**src/rtl/mips_muldiv_unit.sv**
```systemverilog
// Iterative MIPS multiply/divide unit with architectural HI/LO registers.
// One shift-add or restoring-divide step per enabled clock, then a sign-fix cycle.
module mips_muldiv_unit #(
    parameter int WIDTH = 32
) (
    input  logic             clk,
    input  logic             reset,
    input  logic             clk_enable,
    input  logic             start,
    input  logic [2:0]       op,
    input  logic [WIDTH-1:0] in_a,
    input  logic [WIDTH-1:0] in_b,
    output logic             busy,
    output logic             done,
    output logic [WIDTH-1:0] hi,
    output logic [WIDTH-1:0] lo
);

    localparam int CW = (WIDTH > 1) ? $clog2(WIDTH) : 1;

    typedef enum logic [1:0] {
        IDLE = 2'd0,
        RUN  = 2'd1,
        FIX  = 2'd2
    } state_t;

    state_t               state_q, state_d;
    logic [CW-1:0]        count_q, count_d;
    logic [2*WIDTH-1:0]   acc_q, acc_d;
    logic [WIDTH:0]       rem_q, rem_d;
    logic [WIDTH-1:0]     other_q, other_d;
    logic                 isDiv_q, isDiv_d;
    logic                 negRes_q, negRes_d;
    logic                 remNeg_q, remNeg_d;
    logic [WIDTH-1:0]     hi_q, hi_d;
    logic [WIDTH-1:0]     lo_q, lo_d;
    logic                 done_q, done_d;

    logic                 opSigned;
    logic                 aNeg;
    logic                 bNeg;
    logic                 bZero;
    logic [WIDTH-1:0]     magA;
    logic [WIDTH-1:0]     magB;
    logic [WIDTH-1:0]     addend;
    logic [WIDTH:0]       mulSum;
    logic [WIDTH+1:0]     divShift;
    logic [WIDTH+1:0]     divDiff;
    logic                 divGeq;
    logic [2*WIDTH-1:0]   mulFix;
    logic [WIDTH-1:0]     quotFix;
    logic [WIDTH-1:0]     remFix;

    // Operand magnitudes and per-step datapath (multiply adder, divide trial subtract).
    always_comb begin
        opSigned = ~op[0];
        aNeg     = opSigned & in_a[WIDTH-1];
        bNeg     = opSigned & in_b[WIDTH-1];
        bZero    = (in_b == {WIDTH{1'b0}});
        magA     = aNeg ? (~in_a + 1'b1) : in_a;
        magB     = bNeg ? (~in_b + 1'b1) : in_b;

        addend   = acc_q[0] ? other_q : {WIDTH{1'b0}};
        mulSum   = {1'b0, acc_q[2*WIDTH-1:WIDTH]} + {1'b0, addend};

        divShift = {rem_q, acc_q[WIDTH-1]};
        divDiff  = divShift - {2'b00, other_q};
        divGeq   = ~divDiff[WIDTH+1];

        mulFix   = negRes_q ? (~acc_q + 1'b1) : acc_q;
        quotFix  = negRes_q ? (~acc_q[WIDTH-1:0] + 1'b1) : acc_q[WIDTH-1:0];
        remFix   = remNeg_q ? (~rem_q[WIDTH-1:0] + 1'b1) : rem_q[WIDTH-1:0];
    end

    // Next-state logic; done defaults low so it pulses for one enabled cycle.
    always_comb begin
        state_d  = state_q;
        count_d  = count_q;
        acc_d    = acc_q;
        rem_d    = rem_q;
        other_d  = other_q;
        isDiv_d  = isDiv_q;
        negRes_d = negRes_q;
        remNeg_d = remNeg_q;
        hi_d     = hi_q;
        lo_d     = lo_q;
        done_d   = 1'b0;

        case (state_q)
            IDLE: begin
                if (start) begin
                    if (!op[2]) begin
                        // Dividing by zero keeps the quotient positive so lo ends up all ones
                        // and the sign-corrected remainder reproduces the original dividend.
                        isDiv_d  = op[1];
                        acc_d    = {{WIDTH{1'b0}}, (op[1] ? magA : magB)};
                        other_d  = op[1] ? magB : magA;
                        rem_d    = {(WIDTH+1){1'b0}};
                        negRes_d = (aNeg ^ bNeg) & ~(op[1] & bZero);
                        remNeg_d = aNeg;
                        count_d  = CW'(WIDTH-1);
                        state_d  = RUN;
                    end else if (op[1:0] == 2'b00) begin
                        hi_d = in_a;
                    end else if (op[1:0] == 2'b01) begin
                        lo_d = in_a;
                    end
                end
            end
            RUN: begin
                if (isDiv_q) begin
                    acc_d = {{WIDTH{1'b0}}, acc_q[WIDTH-2:0], divGeq};
                    rem_d = divGeq ? divDiff[WIDTH:0] : divShift[WIDTH:0];
                end else begin
                    acc_d = {mulSum, acc_q[WIDTH-1:1]};
                end
                if (count_q == {CW{1'b0}}) begin
                    state_d = FIX;
                end else begin
                    count_d = count_q - 1'b1;
                end
            end
            FIX: begin
                if (isDiv_q) begin
                    lo_d = quotFix;
                    hi_d = remFix;
                end else begin
                    hi_d = mulFix[2*WIDTH-1:WIDTH];
                    lo_d = mulFix[WIDTH-1:0];
                end
                done_d  = 1'b1;
                state_d = IDLE;
            end
            default: begin
                state_d = IDLE;
            end
        endcase
    end

    always_ff @(posedge clk or negedge reset) begin
        if (!reset) begin
            state_q  <= IDLE;
            count_q  <= '0;
            acc_q    <= '0;
            rem_q    <= '0;
            other_q  <= '0;
            isDiv_q  <= 1'b0;
            negRes_q <= 1'b0;
            remNeg_q <= 1'b0;
            hi_q     <= '0;
            lo_q     <= '0;
            done_q   <= 1'b0;
        end else if (clk_enable) begin
            state_q  <= state_d;
            count_q  <= count_d;
            acc_q    <= acc_d;
            rem_q    <= rem_d;
            other_q  <= other_d;
            isDiv_q  <= isDiv_d;
            negRes_q <= negRes_d;
            remNeg_q <= remNeg_d;
            hi_q     <= hi_d;
            lo_q     <= lo_d;
            done_q   <= done_d;
        end
    end

    assign busy = (state_q != IDLE);
    assign done = done_q;
    assign hi   = hi_q;
    assign lo   = lo_q;

endmodule

```
**config.mk**
```make
export PLATFORM = ihp-sg13g2
export DESIGN_NAME = mips_muldiv_unit
export DESIGN_NICKNAME = d
export VERILOG_FILES = /design/src/rtl/mips_muldiv_unit.sv
export SDC_FILE = /design/constraint.sdc
export NUM_CORES = 1
export LEC_CHECK = 0
export ABC_AREA = 1
export ABC_CLOCK_PERIOD_IN_PS = 5100
export CAP_MARGIN = 20
export CORE_AREA = 18 18 240 243
export CTS_BUF_LIST = sg13g2_buf_16
export DETAILED_ROUTE_END_ITERATION = 10
export DIE_AREA = 0 0 258 261
export DONT_BUFFER_PORTS = 1
export GPL_TIMING_DRIVEN = 0
export PLACE_DENSITY = 0.79
export SLEW_MARGIN = 20
export SYNTH_ARGS = -nofsm -noshare
export SYNTH_HDL_FRONTEND = slang
export SYNTH_SLANG_ARGS = --single-unit
```
**constraint.sdc**
```tcl
create_clock -name clk -period 5.1 [get_ports clk]
set_input_delay 0.765 -clock clk [delete_from_list [all_inputs] [get_ports clk]]
set_output_delay 0.765 -clock clk [all_outputs]
set_load 0.01 [all_outputs]
```
==> results.toml, run 1 <==
[yosys]
post_syn_nets = 2517
post_synth_most_frequent_cells = "sg13g2_inv_1, sg13g2_nand2_1, sg13g2_a21oi_1"
post_synth.cell_area_avg_sq_um = 11.97
ys_ff_latch = 204
ys_top_cells_by_area = "sg13g2_dfrbpq_1, sg13g2_nand2_1, sg13g2_a21oi_1"
cells_after_synthesis = 2446
synth.largest_area_cell = "sg13g2_dfrbpq_1"
synth.yosys.warnings = 1
synth.lib_cells_used.distinct = 34
post-synth-top-count-cell = "sg13g2_inv_1"
flip_flop_cell_with_the_highest_count_after_synthesis = "sg13g2_dfrbpq_1"
sequential_fraction_of_the_synthesis_area_pct = 34.13
netlist_area_sq_um = 29290
post-synth-top-area-fraction_pct = 34.13

[place]
placement.io_buffers = 0
place.detailed.instances = 2565
hpwl_microns = 68720
place_congestion = 0.5422
dp_worst_setup_slack_ns = 0.5893

[clock_network]
cts_setup_buffers = 0
clock_pin_slew_on_the_worst_setup_and_hold_paths_ns = 0.03
root_buffer_cell = "sg13g2_buf_16"
cts-root-to-sink-buffers = 3
worst_skew_pair.late_latency_ns = 0.26
holdBufCountCts = 0
cts_tree = "done"
cts_sinks = 204
h-tree-depth = 2
cts_buffer_count = 31
cts-resized-gates = 0

[routing]
vias_per_cell = 7.064
wirelength_microns = 84530
detailroute.via_count = 18360
postRouteAntennaNets = 0
drc = 0
drt-wirelength-per-cell_microns = 32.52
drt_pre_antenna_iters = 5
drt-initial-drc-count = 2201

[setup_path]
worstPathRequired_ns = 5.23
cpMostUsedCell = "sg13g2_nor2_2"
reg2reg_depth = 37
ff2ff_setup_slack_ns = 0.47
critical_path_arrival_ns = 4.76
critical_path.max_stage_delay_ns = 0.29
critical_path.reg2reg.startpoint = "acc_q[0]"
timing.rr.end = "hi[26]"
cp-start-kind = "flop"
worstSetupPathType = "flop to flop"
setup.worst_path.end_class = "flop"
timing.critical_path.slowest_stage_cell = "sg13g2_nand4_1"
crit_path_max_fanout = 7

[die]
floorplan.core_area_sq_um = 49460
dieArea_sq_um = 67340
die_h_microns = 261
die_width_microns = 258
n_tap_cell = 0
initial_utilization_pct = 59.22
rows = 59
floorplan.io_pins = 137

[pwr]
vdd_ir_drop_max_mv = 12.56
power.density_cell_area_nw_per_um2 = 263.4
static-leakage-power_uw = 1.269

[min_path]
holdPathEnd = "count_q[2]"
whs_path_depth = 2
hold_path_startpoint = "count_q[2]"
worst_hold_path_type = "flop to flop"

[sta]
grt_setup_unrepaired = "no"
final.min_clock_period_ns = 4.629
tightestPinTransition_ns = 0.3655
drv_fanout = 0
worst_slack_ns = 0.4707
achievable-frequency_ghz = 0.2160
timing.final.setup_violations = 0
worst_hold_slack_ns = 0.3045
fin_tns_setup_ns = 0
timing.final.crit_share_pct = 90.77
finClkSkew_ns = 0.008299
drv_slew = 0
report.final.hold_viol_count = 0
slew_headroom_pct = 85.42

[job]
maxCapViolations = 0

[cells_and_area]
flow.area_growth_from_synthesis_pct = 8.097
antenna_cells = 0
final-instance-count-excl-fill = 2599
proportion_of_layout_cells_with_a_drive_suffix_above_1_pct = 3.963
num-nets-final = 2669
share_of_the_core_filled_with_cells_pct = 64.01

[grt]
gr-total-overflow = 0
via_count_of_the_first_global_routing_pass = 16600
antenna_found_initial = 0
grt_first_pass_wirelength_microns = 124400
grt_max_degree = 205
all_layer_global_routing_usage_pct = 16.14

[status]
outcome = "completed"
[where the power goes]
group          internal (uW)  switching (uW)
Clock                    943             519
Combinational           1200            2310
Sequential              3060             316
[cells in the final DEF (no fill, tap or decap)]
master,Yosys,layout
sg13g2_inv_4,0,1
sg13g2_nand2b_1,49,49
sg13g2_nand2_2,16,16
sg13g2_mux2_1,1,1
sg13g2_a21oi_1,253,253
sg13g2_a21o_1,24,24
sg13g2_nand3_1,197,197
sg13g2_nor2_1,175,175
sg13g2_dfrbpq_1,204,204
sg13g2_and3_1,5,5
sg13g2_inv_1,323,323
sg13g2_nand4_1,3,3
sg13g2_buf_8,1,1
sg13g2_nand2_1,319,319
sg13g2_o21ai_1,229,229
sg13g2_nand3b_1,55,55
sg13g2_a21oi_2,4,4
sg13g2_xor2_1,28,28
sg13g2_a22oi_1,124,124
sg13g2_inv_2,2,2
sg13g2_buf_16,1,34
sg13g2_nand2b_2,1,1
sg13g2_buf_1,226,345
sg13g2_buf_2,13,13
sg13g2_a221oi_1,26,26
sg13g2_or2_1,1,1
sg13g2_and2_1,3,3
sg13g2_nor3_1,38,38
sg13g2_buf_4,3,3
sg13g2_nor4_1,2,2
sg13g2_nor2_2,23,23
sg13g2_nor2b_1,19,19
sg13g2_nor3_2,4,4
sg13g2_nor2b_2,1,1
sg13g2_xnor2_1,73,73
[sequential cells by signal, indices dropped and copies added (netlist names)]
signal    cells
state_q       2
hi           32
remNeg_q      1
count_q       5
negRes_q      1
lo           32
rem_q        33
acc_q        64
isDiv_q       1
other_q      32
done          1
[worst max-delay path: cells and delay by family, from the launching register on]
family | cells | cell delay (ns)
AND/OR/NAND/NOR | 33 | 3.99
buffers and inverters | 3 | 0.25
flip-flops | 1 | 0.20
AO/OA/AOI/OAI | 1 | 0.06
[layer usage]
metal | wire (microns) | vias up | global-route usage (%)
Metal5 | 231 | - | 0
Metal4 | 13020 | 41 | 3.494
Metal3 | 35020 | 1406 | 24.05
Metal2 | 36260 | 8398 | 38.68
Metal1 | - | 8515 | -
[kinds of logic after synthesis]
logic type	share of synthesized area (%)
AO/OA/AOI/OAI	22.05
XOR/XNOR	5.006
buffers and inverters	12.44
flip-flops	34.13
multiplexers	0.06196
AND/OR/NAND/NOR	26.31
[layout make-up]
type	instances	area (sq um)
fillers	2638	17800
multi-input cells	1673	15650
flip-flops and latches	204	9994
plain buffers	244	1871
inverters	325	1773
clock buffers	33	1497
repair buffers	119	863.7
clock inverters	1	10.89
[how the worst max path moves through the flow]
stage / from / end / slack, ns / cells after the start
after floorplan: in_a[0] / acc_q[31] / 1.44 / 34
after global placement: in_a[0] / acc_q[31] / 0.74 / 34
after detailed placement: in_a[0] / acc_q[31] / 0.59 / 34
after CTS: acc_q[0] / hi[27] / 0.62 / 38
after global routing: acc_q[0] / hi[26] / 0.1 / 37
final: acc_q[0] / hi[26] / 0.47 / 37
[metrics by stage]
stage	area [sq um]	power, uW
3_5_place_dp	30150	6769
5_1_grt	31660	8769
4_1_cts	31660	8226
3_3_place_gp	29290	6497
2_1_floorplan	29290	5699
6_report	31660	8339
(Power assumes the default switching activity.)
==> inputs of run 2 (changes only) <==
==> constraint.sdc (replaced) <==
create_clock -name clk -period 5.1 [get_ports clk]
set_input_delay 1.53 -clock clk [delete_from_list [all_inputs] [get_ports clk]]
set_output_delay 1.53 -clock clk [all_outputs]
set_load 0.01 [all_outputs]
==> run 2 against run 1 <==
Effect of this change: clock skew down 0.0013 ns; die area unchanged; combinational power about the same; flip-flop and latch count unchanged; sequential share of layout area down 0.14 points; first-iteration DRC count down 1.5%; non-clock buffer count up 8; power about the same; via count down 0.25%; cell count up 0.31%; largest power group unchanged.
==> results.toml, run 2 (synthesis results as in run 1) <==
[grt]
grt_first_pass_wirelength_microns = 124400
globalRoutemetal2Util_pct = 38.68
grt_max_degree = 205
via_count_of_the_first_global_routing_pass = 16600
all_layer_global_routing_usage_pct = 16.14
gr-total-overflow = 0
use_metal4_pct = 3.494
groute.layer.metal3.usage_pct = 24.05
grt-busiest-layer = "Metal2"
antenna_found_initial = 0

[cells_and_area]
num-nets-final = 2677
most_frequent_standard_cell_in_the_layout_excluding_fill_and_tap_cells = "sg13g2_buf_1"
max_ffs_per_register = 64
flow.area_growth_from_synthesis_pct = 8.592
proportion_of_layout_cells_with_a_drive_suffix_above_1_pct = 4.603
registers.top_by_ff_count = "acc_q"
share_of_the_core_filled_with_cells_pct = 64.31
layout_top_registers = "acc_q (64), rem_q (33)"
final-instance-count-excl-fill = 2607
antenna_cells = 0
finish.instance_area_sq_um = 31800
layout.cells.most_common_list = "sg13g2_buf_1, sg13g2_inv_1, sg13g2_nand2_1"

[min_path]
worst_hold_path_type = "flop to flop"
holdPathEnd = "count_q[2]"
whs_path_depth = 2
hold_path_startpoint = "count_q[2]"

[sta]
report.final.hold_viol_count = 0
drv_fanout = 0
tightestPinTransition_ns = 0.3819
final.min_clock_period_ns = 4.820
drv_slew = 0
achievable-frequency_ghz = 0.2075
worst_hold_slack_ns = 0.3054
finClkSkew_ns = 0.007035
slew_headroom_pct = 84.77
timing.final.crit_share_pct = 94.51
timing.final.setup_violations = 0

[setup_path]
worstPathRequired_ns = 5.21
cp-start-kind = "input pin"
reg2reg_depth = 37
ff2ff_setup_slack_ns = 0.42
worstSetupPathType = "input pin to flop"
critical_path.reg2reg.startpoint = "acc_q[0]"
crit_path_max_fanout = 5
timing.rr.end = "hi[26]"
critical_path_arrival_ns = 4.93
critical_path.max_stage_delay_ns = 0.18
cpMostUsedCell = "sg13g2_inv_1"
setup.worst_path.end_class = "flop"
timing.critical_path.slowest_stage_cell = "sg13g2_nand3_1"

[clock_network]
worst_skew_pair.late_latency_ns = 0.25
cts_buffer_count = 31
root_buffer_cell = "sg13g2_buf_16"
cts_sinks = 204
cts-root-to-sink-buffers = 3
cts_tree = "done"
clock_pin_slew_on_the_worst_setup_and_hold_paths_ns = 0.02
h-tree-depth = 2

[place]
hpwl_microns = 68720
post_dp_cell_area_sq_um = 30150
place.detailed.instances = 2565
place_congestion = 0.5422
placement.io_buffers = 0

[routing]
wirelength_microns = 84740
vias_per_cell = 7.025
drt-metal2-wl_microns = 35950
drt-wirelength-per-cell_microns = 32.50
drc = 0
drt_pre_antenna_iters = 5
drt-initial-drc-count = 2168
detailroute.via_count = 18310
postRouteAntennaNets = 0
detailroute.wirelength.metal3_microns = 34940
metal4_length_microns = 13560

[die]
die_h_microns = 261
floorplan.io_pins = 137
die_width_microns = 258
rows = 59
dieArea_sq_um = 67340
floorplan.core_area_sq_um = 49460
initial_utilization_pct = 59.22
n_tap_cell = 0

[pwr]
static-leakage-power_uw = 1.261
power.density_cell_area_nw_per_um2 = 262.0
vdd_ir_drop_max_mv = 12.46

[job]
maxCapViolations = 0

[status]
outcome = "completed"
## run 2: how the worst max path moves through the flow
stage / from / end / slack (ns) / cells after the start
floorplan: in_a[0] / acc_q[31] / 0.68 / 34
global placement: in_a[0] / acc_q[31] / -0.02 / 34
detailed placement: in_a[0] / acc_q[31] / -0.18 / 34
CTS: in_a[0] / acc_q[31] / 0.04 / 34
global route: in_b[1] / acc_q[31] / -0.03 / 38
finish: in_a[0] / acc_q[31] / 0.28 / 34
## run 2: layer usage
layer	up-vias	share of wire, %
Metal1	8534	-
Metal2	8381	42
Metal3	1350	41
Metal4	49	16
Metal5	-	0.34
## run 2: where the power goes
group	internal, uW	switching, uW
Sequential	3060	319
Clock	943	515
Combinational	1200	2300
Total	5200	3140
## run 2: cell type report
cell class | count | area [sq um]
Clock inverter | 1 | 10.89
Multi-Input combinational cell | 1673 | 15740
Clock buffer | 33 | 1497
Inverter | 325 | 1773
Timing Repair Buffer | 127 | 921.7
Sequential cell | 204 | 9994
Fill cell | 2628 | 17650
Buffer | 244 | 1871
## run 2: timing repair
item | in CTS | in global routing
hold buffers | 0 | 0
endpoints found under the hold margin | 0 | 0
setup buffers | 0 | 8
setup endpoints to repair | 0 | 10
gates resized for setup | 0 | 17
## run 2: worst max-delay path, delay by kind of cell
family                 cells  cell delay, ns
and+or+nand+nor           22            2.42
AOI/OAI and AO/OA          4            0.39
buffers and inverters      8            0.61
## run 2: metrics by stage
step / setup slack, ns / power [uW] / setup TNS, ns
after floorplan: 0.6757 / 5699 / 0
after global placement: -0.02377 / 6497 / -0.02377
after detailed placement: -0.1757 / 6769 / -0.4582
after CTS: 0.04014 / 8226 / 0
after global routing: -0.03316 / 8771 / -0.03316
final: 0.2798 / 8334 / 0
==> inputs of run 3 (changes only) <==
Settings changed: ABC_AREA 1 to not set, CORE_AREA 18 18 240 243 to 18 18 254 257, DIE_AREA 0 0 258 261 to 0 0 272 275, PLACE_DENSITY 0.79 to 0.78.
==> run 3 against run 2 <==
Effect of this change: worst setup slack better by 0.50 ns; maximum frequency rose by 12%; first-iteration DRC count hardly changed; clock-buffer cell count is the same; global-route usage is 1.0 points higher; hold slack better by 0.0016 ns; sequential share of layout area down 3.4 points; cell area grew 12%; combinational power down 16%; critical path type is now flop to flop; largest cell class unchanged.
==> results.toml, run 3 <==
[clock_network]
cts_setup_buffers = 0
root_buffer_cell = "sg13g2_buf_16"
cts_tree = "done"
cts-resized-gates = 0
cts_buffer_count = 31
worst_skew_pair.late_latency_ns = 0.26
holdBufCountCts = 0
cts-root-to-sink-buffers = 3
h-tree-depth = 2
clock_pin_slew_on_the_worst_setup_and_hold_paths_ns = 0.03
cts_sinks = 204

[yosys]
cells_after_synthesis = 2625
post_synth_most_frequent_cells = "sg13g2_nand2_1, sg13g2_o21ai_1, sg13g2_buf_1"
synth.largest_area_cell = "sg13g2_dfrbpq_1"
netlist_area_sq_um = 32950
sequential_fraction_of_the_synthesis_area_pct = 30.33
post-synth-top-count-cell = "sg13g2_nand2_1"
flip_flop_cell_with_the_highest_count_after_synthesis = "sg13g2_dfrbpq_1"
synth.yosys.warnings = 1
post_synth.cell_area_avg_sq_um = 12.55
synth.lib_cells_used.distinct = 34
ys_top_cells_by_area = "sg13g2_dfrbpq_1, sg13g2_o21ai_1, sg13g2_nand2_1"
post_syn_nets = 2696
post-synth-top-area-fraction_pct = 30.33
ys_ff_latch = 204

[die]
floorplan.io_pins = 137
rows = 62
die_width_microns = 272
n_tap_cell = 0
initial_utilization_pct = 59.65
dieArea_sq_um = 74800
floorplan.core_area_sq_um = 55230
die_h_microns = 275

[routing]
detailroute.wirelength.metal3_microns = 44800
drt-initial-drc-count = 2170
detailroute.via_count = 20430
drc = 0
postRouteAntennaNets = 0
vias_per_cell = 7.251
wirelength_microns = 101600
drt-wirelength-per-cell_microns = 36.06
drt-metal2-wl_microns = 42100
highest_layer = "Metal5"
drt_pre_antenna_iters = 5
metal4_length_microns = 12970

[sta]
report.final.hold_viol_count = 0
drv_fanout = 0
final.min_clock_period_ns = 4.318
fin_tns_setup_ns = 0
drv_slew = 0
grt_setup_unrepaired = "no"
achievable-frequency_ghz = 0.2316
tightestPinTransition_ns = 0.5278
finClkSkew_ns = 0.01534
timing.final.setup_violations = 0
slew_headroom_pct = 78.95
timing.final.crit_share_pct = 84.66

[setup_path]
worstPathRequired_ns = 5.23
setup.worst_path.end_class = "flop"
critical_path.reg2reg.startpoint = "other_q[13]"
critical_path_arrival_ns = 4.45
crit_start = "other_q[13]"
worstSetupPathType = "flop to flop"
crit_path_max_fanout = 8
critical_path.endpoint = "rem_q[21]"
cp-start-kind = "flop"
timing.rr.end = "rem_q[21]"
reg2reg_depth = 23
ff2ff_setup_slack_ns = 0.78

[grt]
antenna_found_initial = 0
grt_first_pass_wirelength_microns = 144900
via_count_of_the_first_global_routing_pass = 18600
gr-total-overflow = 0
grt_max_degree = 205
all_layer_global_routing_usage_pct = 17.19

[cells_and_area]
max_ffs_per_register = 64
layout_top_registers = "acc_q (64), rem_q (33)"
finish.instance_area_sq_um = 35610
registers.top_by_ff_count = "acc_q"
flow.area_growth_from_synthesis_pct = 8.078
most_frequent_standard_cell_in_the_layout_excluding_fill_and_tap_cells = "sg13g2_buf_1"
final-instance-count-excl-fill = 2818
antenna_cells = 0
final.fill_count = 2971
sequential_cell_area_sq_um = 9994
num-nets-final = 2888
proportion_of_layout_cells_with_a_drive_suffix_above_1_pct = 4.436
multi_input_comb_area_sq_um = 19560
layout.cells.most_common_list = "sg13g2_buf_1, sg13g2_nand2_1, sg13g2_o21ai_1"

[pwr]
vdd_ir_drop_max_mv = 5.858
power.density_cell_area_nw_per_um2 = 208.0
static-leakage-power_uw = 1.405

[min_path]
worst_hold_path_type = "flop to flop"

[job]
maxCapViolations = 0

[status]
outcome = "completed"

[place]
post_dp_cell_area_sq_um = 34100
hpwl_microns = 81960
place.detailed.instances = 2784
placement.io_buffers = 0
place_congestion = 0.6054
-- run 3: how the worst min path moves through the flow --
stage                     slack, ns         to  cells past startpoint       from
after floorplan                0.27  acc_q[15]                      2  acc_q[15]
after global placement         0.28  acc_q[15]                      2  acc_q[15]
after detailed placement       0.29  acc_q[15]                      2  acc_q[15]
after CTS                      0.30  acc_q[15]                      2  acc_q[15]
after global routing           0.32  acc_q[15]                      2  acc_q[15]
final                          0.31  acc_q[15]                      2  acc_q[15]
-- run 3: stage by stage --
step | hold WS, ns | total power, uW | setup WS [ns] | util (%)
after floorplan | 0.2725 | 4944 | 1.154 | -
after global placement | 0.2845 | 5597 | 0.8205 | 59.65
after detailed placement | 0.2877 | 5823 | 0.7706 | 61.74
after CTS | 0.2963 | 7279 | 0.8422 | 64.47
after global routing | 0.3164 | 7691 | 0.5142 | 64.47
final | 0.3070 | 7408 | 0.7822 | 64.47
-- run 3: power breakdown --
group          internal (uW)  switching [uW]
logic                   1070            1870
clock network            943             535
registers               2800             184
total                   4810            2590
-- run 3: worst max-delay path, stage by stage (launching register included) --
cell and delay [ns]:
sg13g2_dfrbpq_1 0.17, sg13g2_buf_4 0.09, sg13g2_buf_1 0.18, sg13g2_xor2_1 0.11
sg13g2_nor4_1 0.45, sg13g2_and3_1 0.26, sg13g2_nand4_1 0.31, sg13g2_nand4_1 0.16
sg13g2_a221oi_1 0.25, sg13g2_a21o_1 0.17, sg13g2_buf_4 0.09, sg13g2_nand3_1 0.06
sg13g2_nand4_1 0.15, sg13g2_buf_2 0.12, sg13g2_a22oi_1 0.09, sg13g2_or4_1 0.11
sg13g2_buf_2 0.10, sg13g2_buf_8 0.09, sg13g2_buf_1 0.31, sg13g2_buf_8 0.18
sg13g2_buf_1 0.37, sg13g2_nand2_1 0.14, sg13g2_xnor2_1 0.14, sg13g2_o21ai_1 0.09
-- run 3: area by class of cell --
| class | instances | area share, % |
|---|---|---|
| Sequential cell | 204 | 28.06 |
| Buffer | 341 | 8.004 |
| Clock inverter | 1 | 0.03057 |
| Clock buffer | 33 | 4.203 |
| Multi-Input combinational cell | 1981 | 54.94 |
| Inverter | 99 | 1.518 |
| Timing Repair Buffer | 159 | 3.240 |
-- run 3: cell families after synthesis --
kind of cell    Yosys count  synth area share [%]
mux                      56                 3.084
compound gates          655                 18.81
buf+inv                 440                 10.29
xor+xnor                264                 11.63
flops                   204                 30.33
simple gates           1006                 25.85
-- run 3: metal layers --
layer   vias to the layer above  global-route usage [%]
Metal1                     9192                       -
Metal2                     9456                   38.89
Metal3                     1644                   27.97
Metal5                        -                  0.3982
Metal4                      142                   2.627
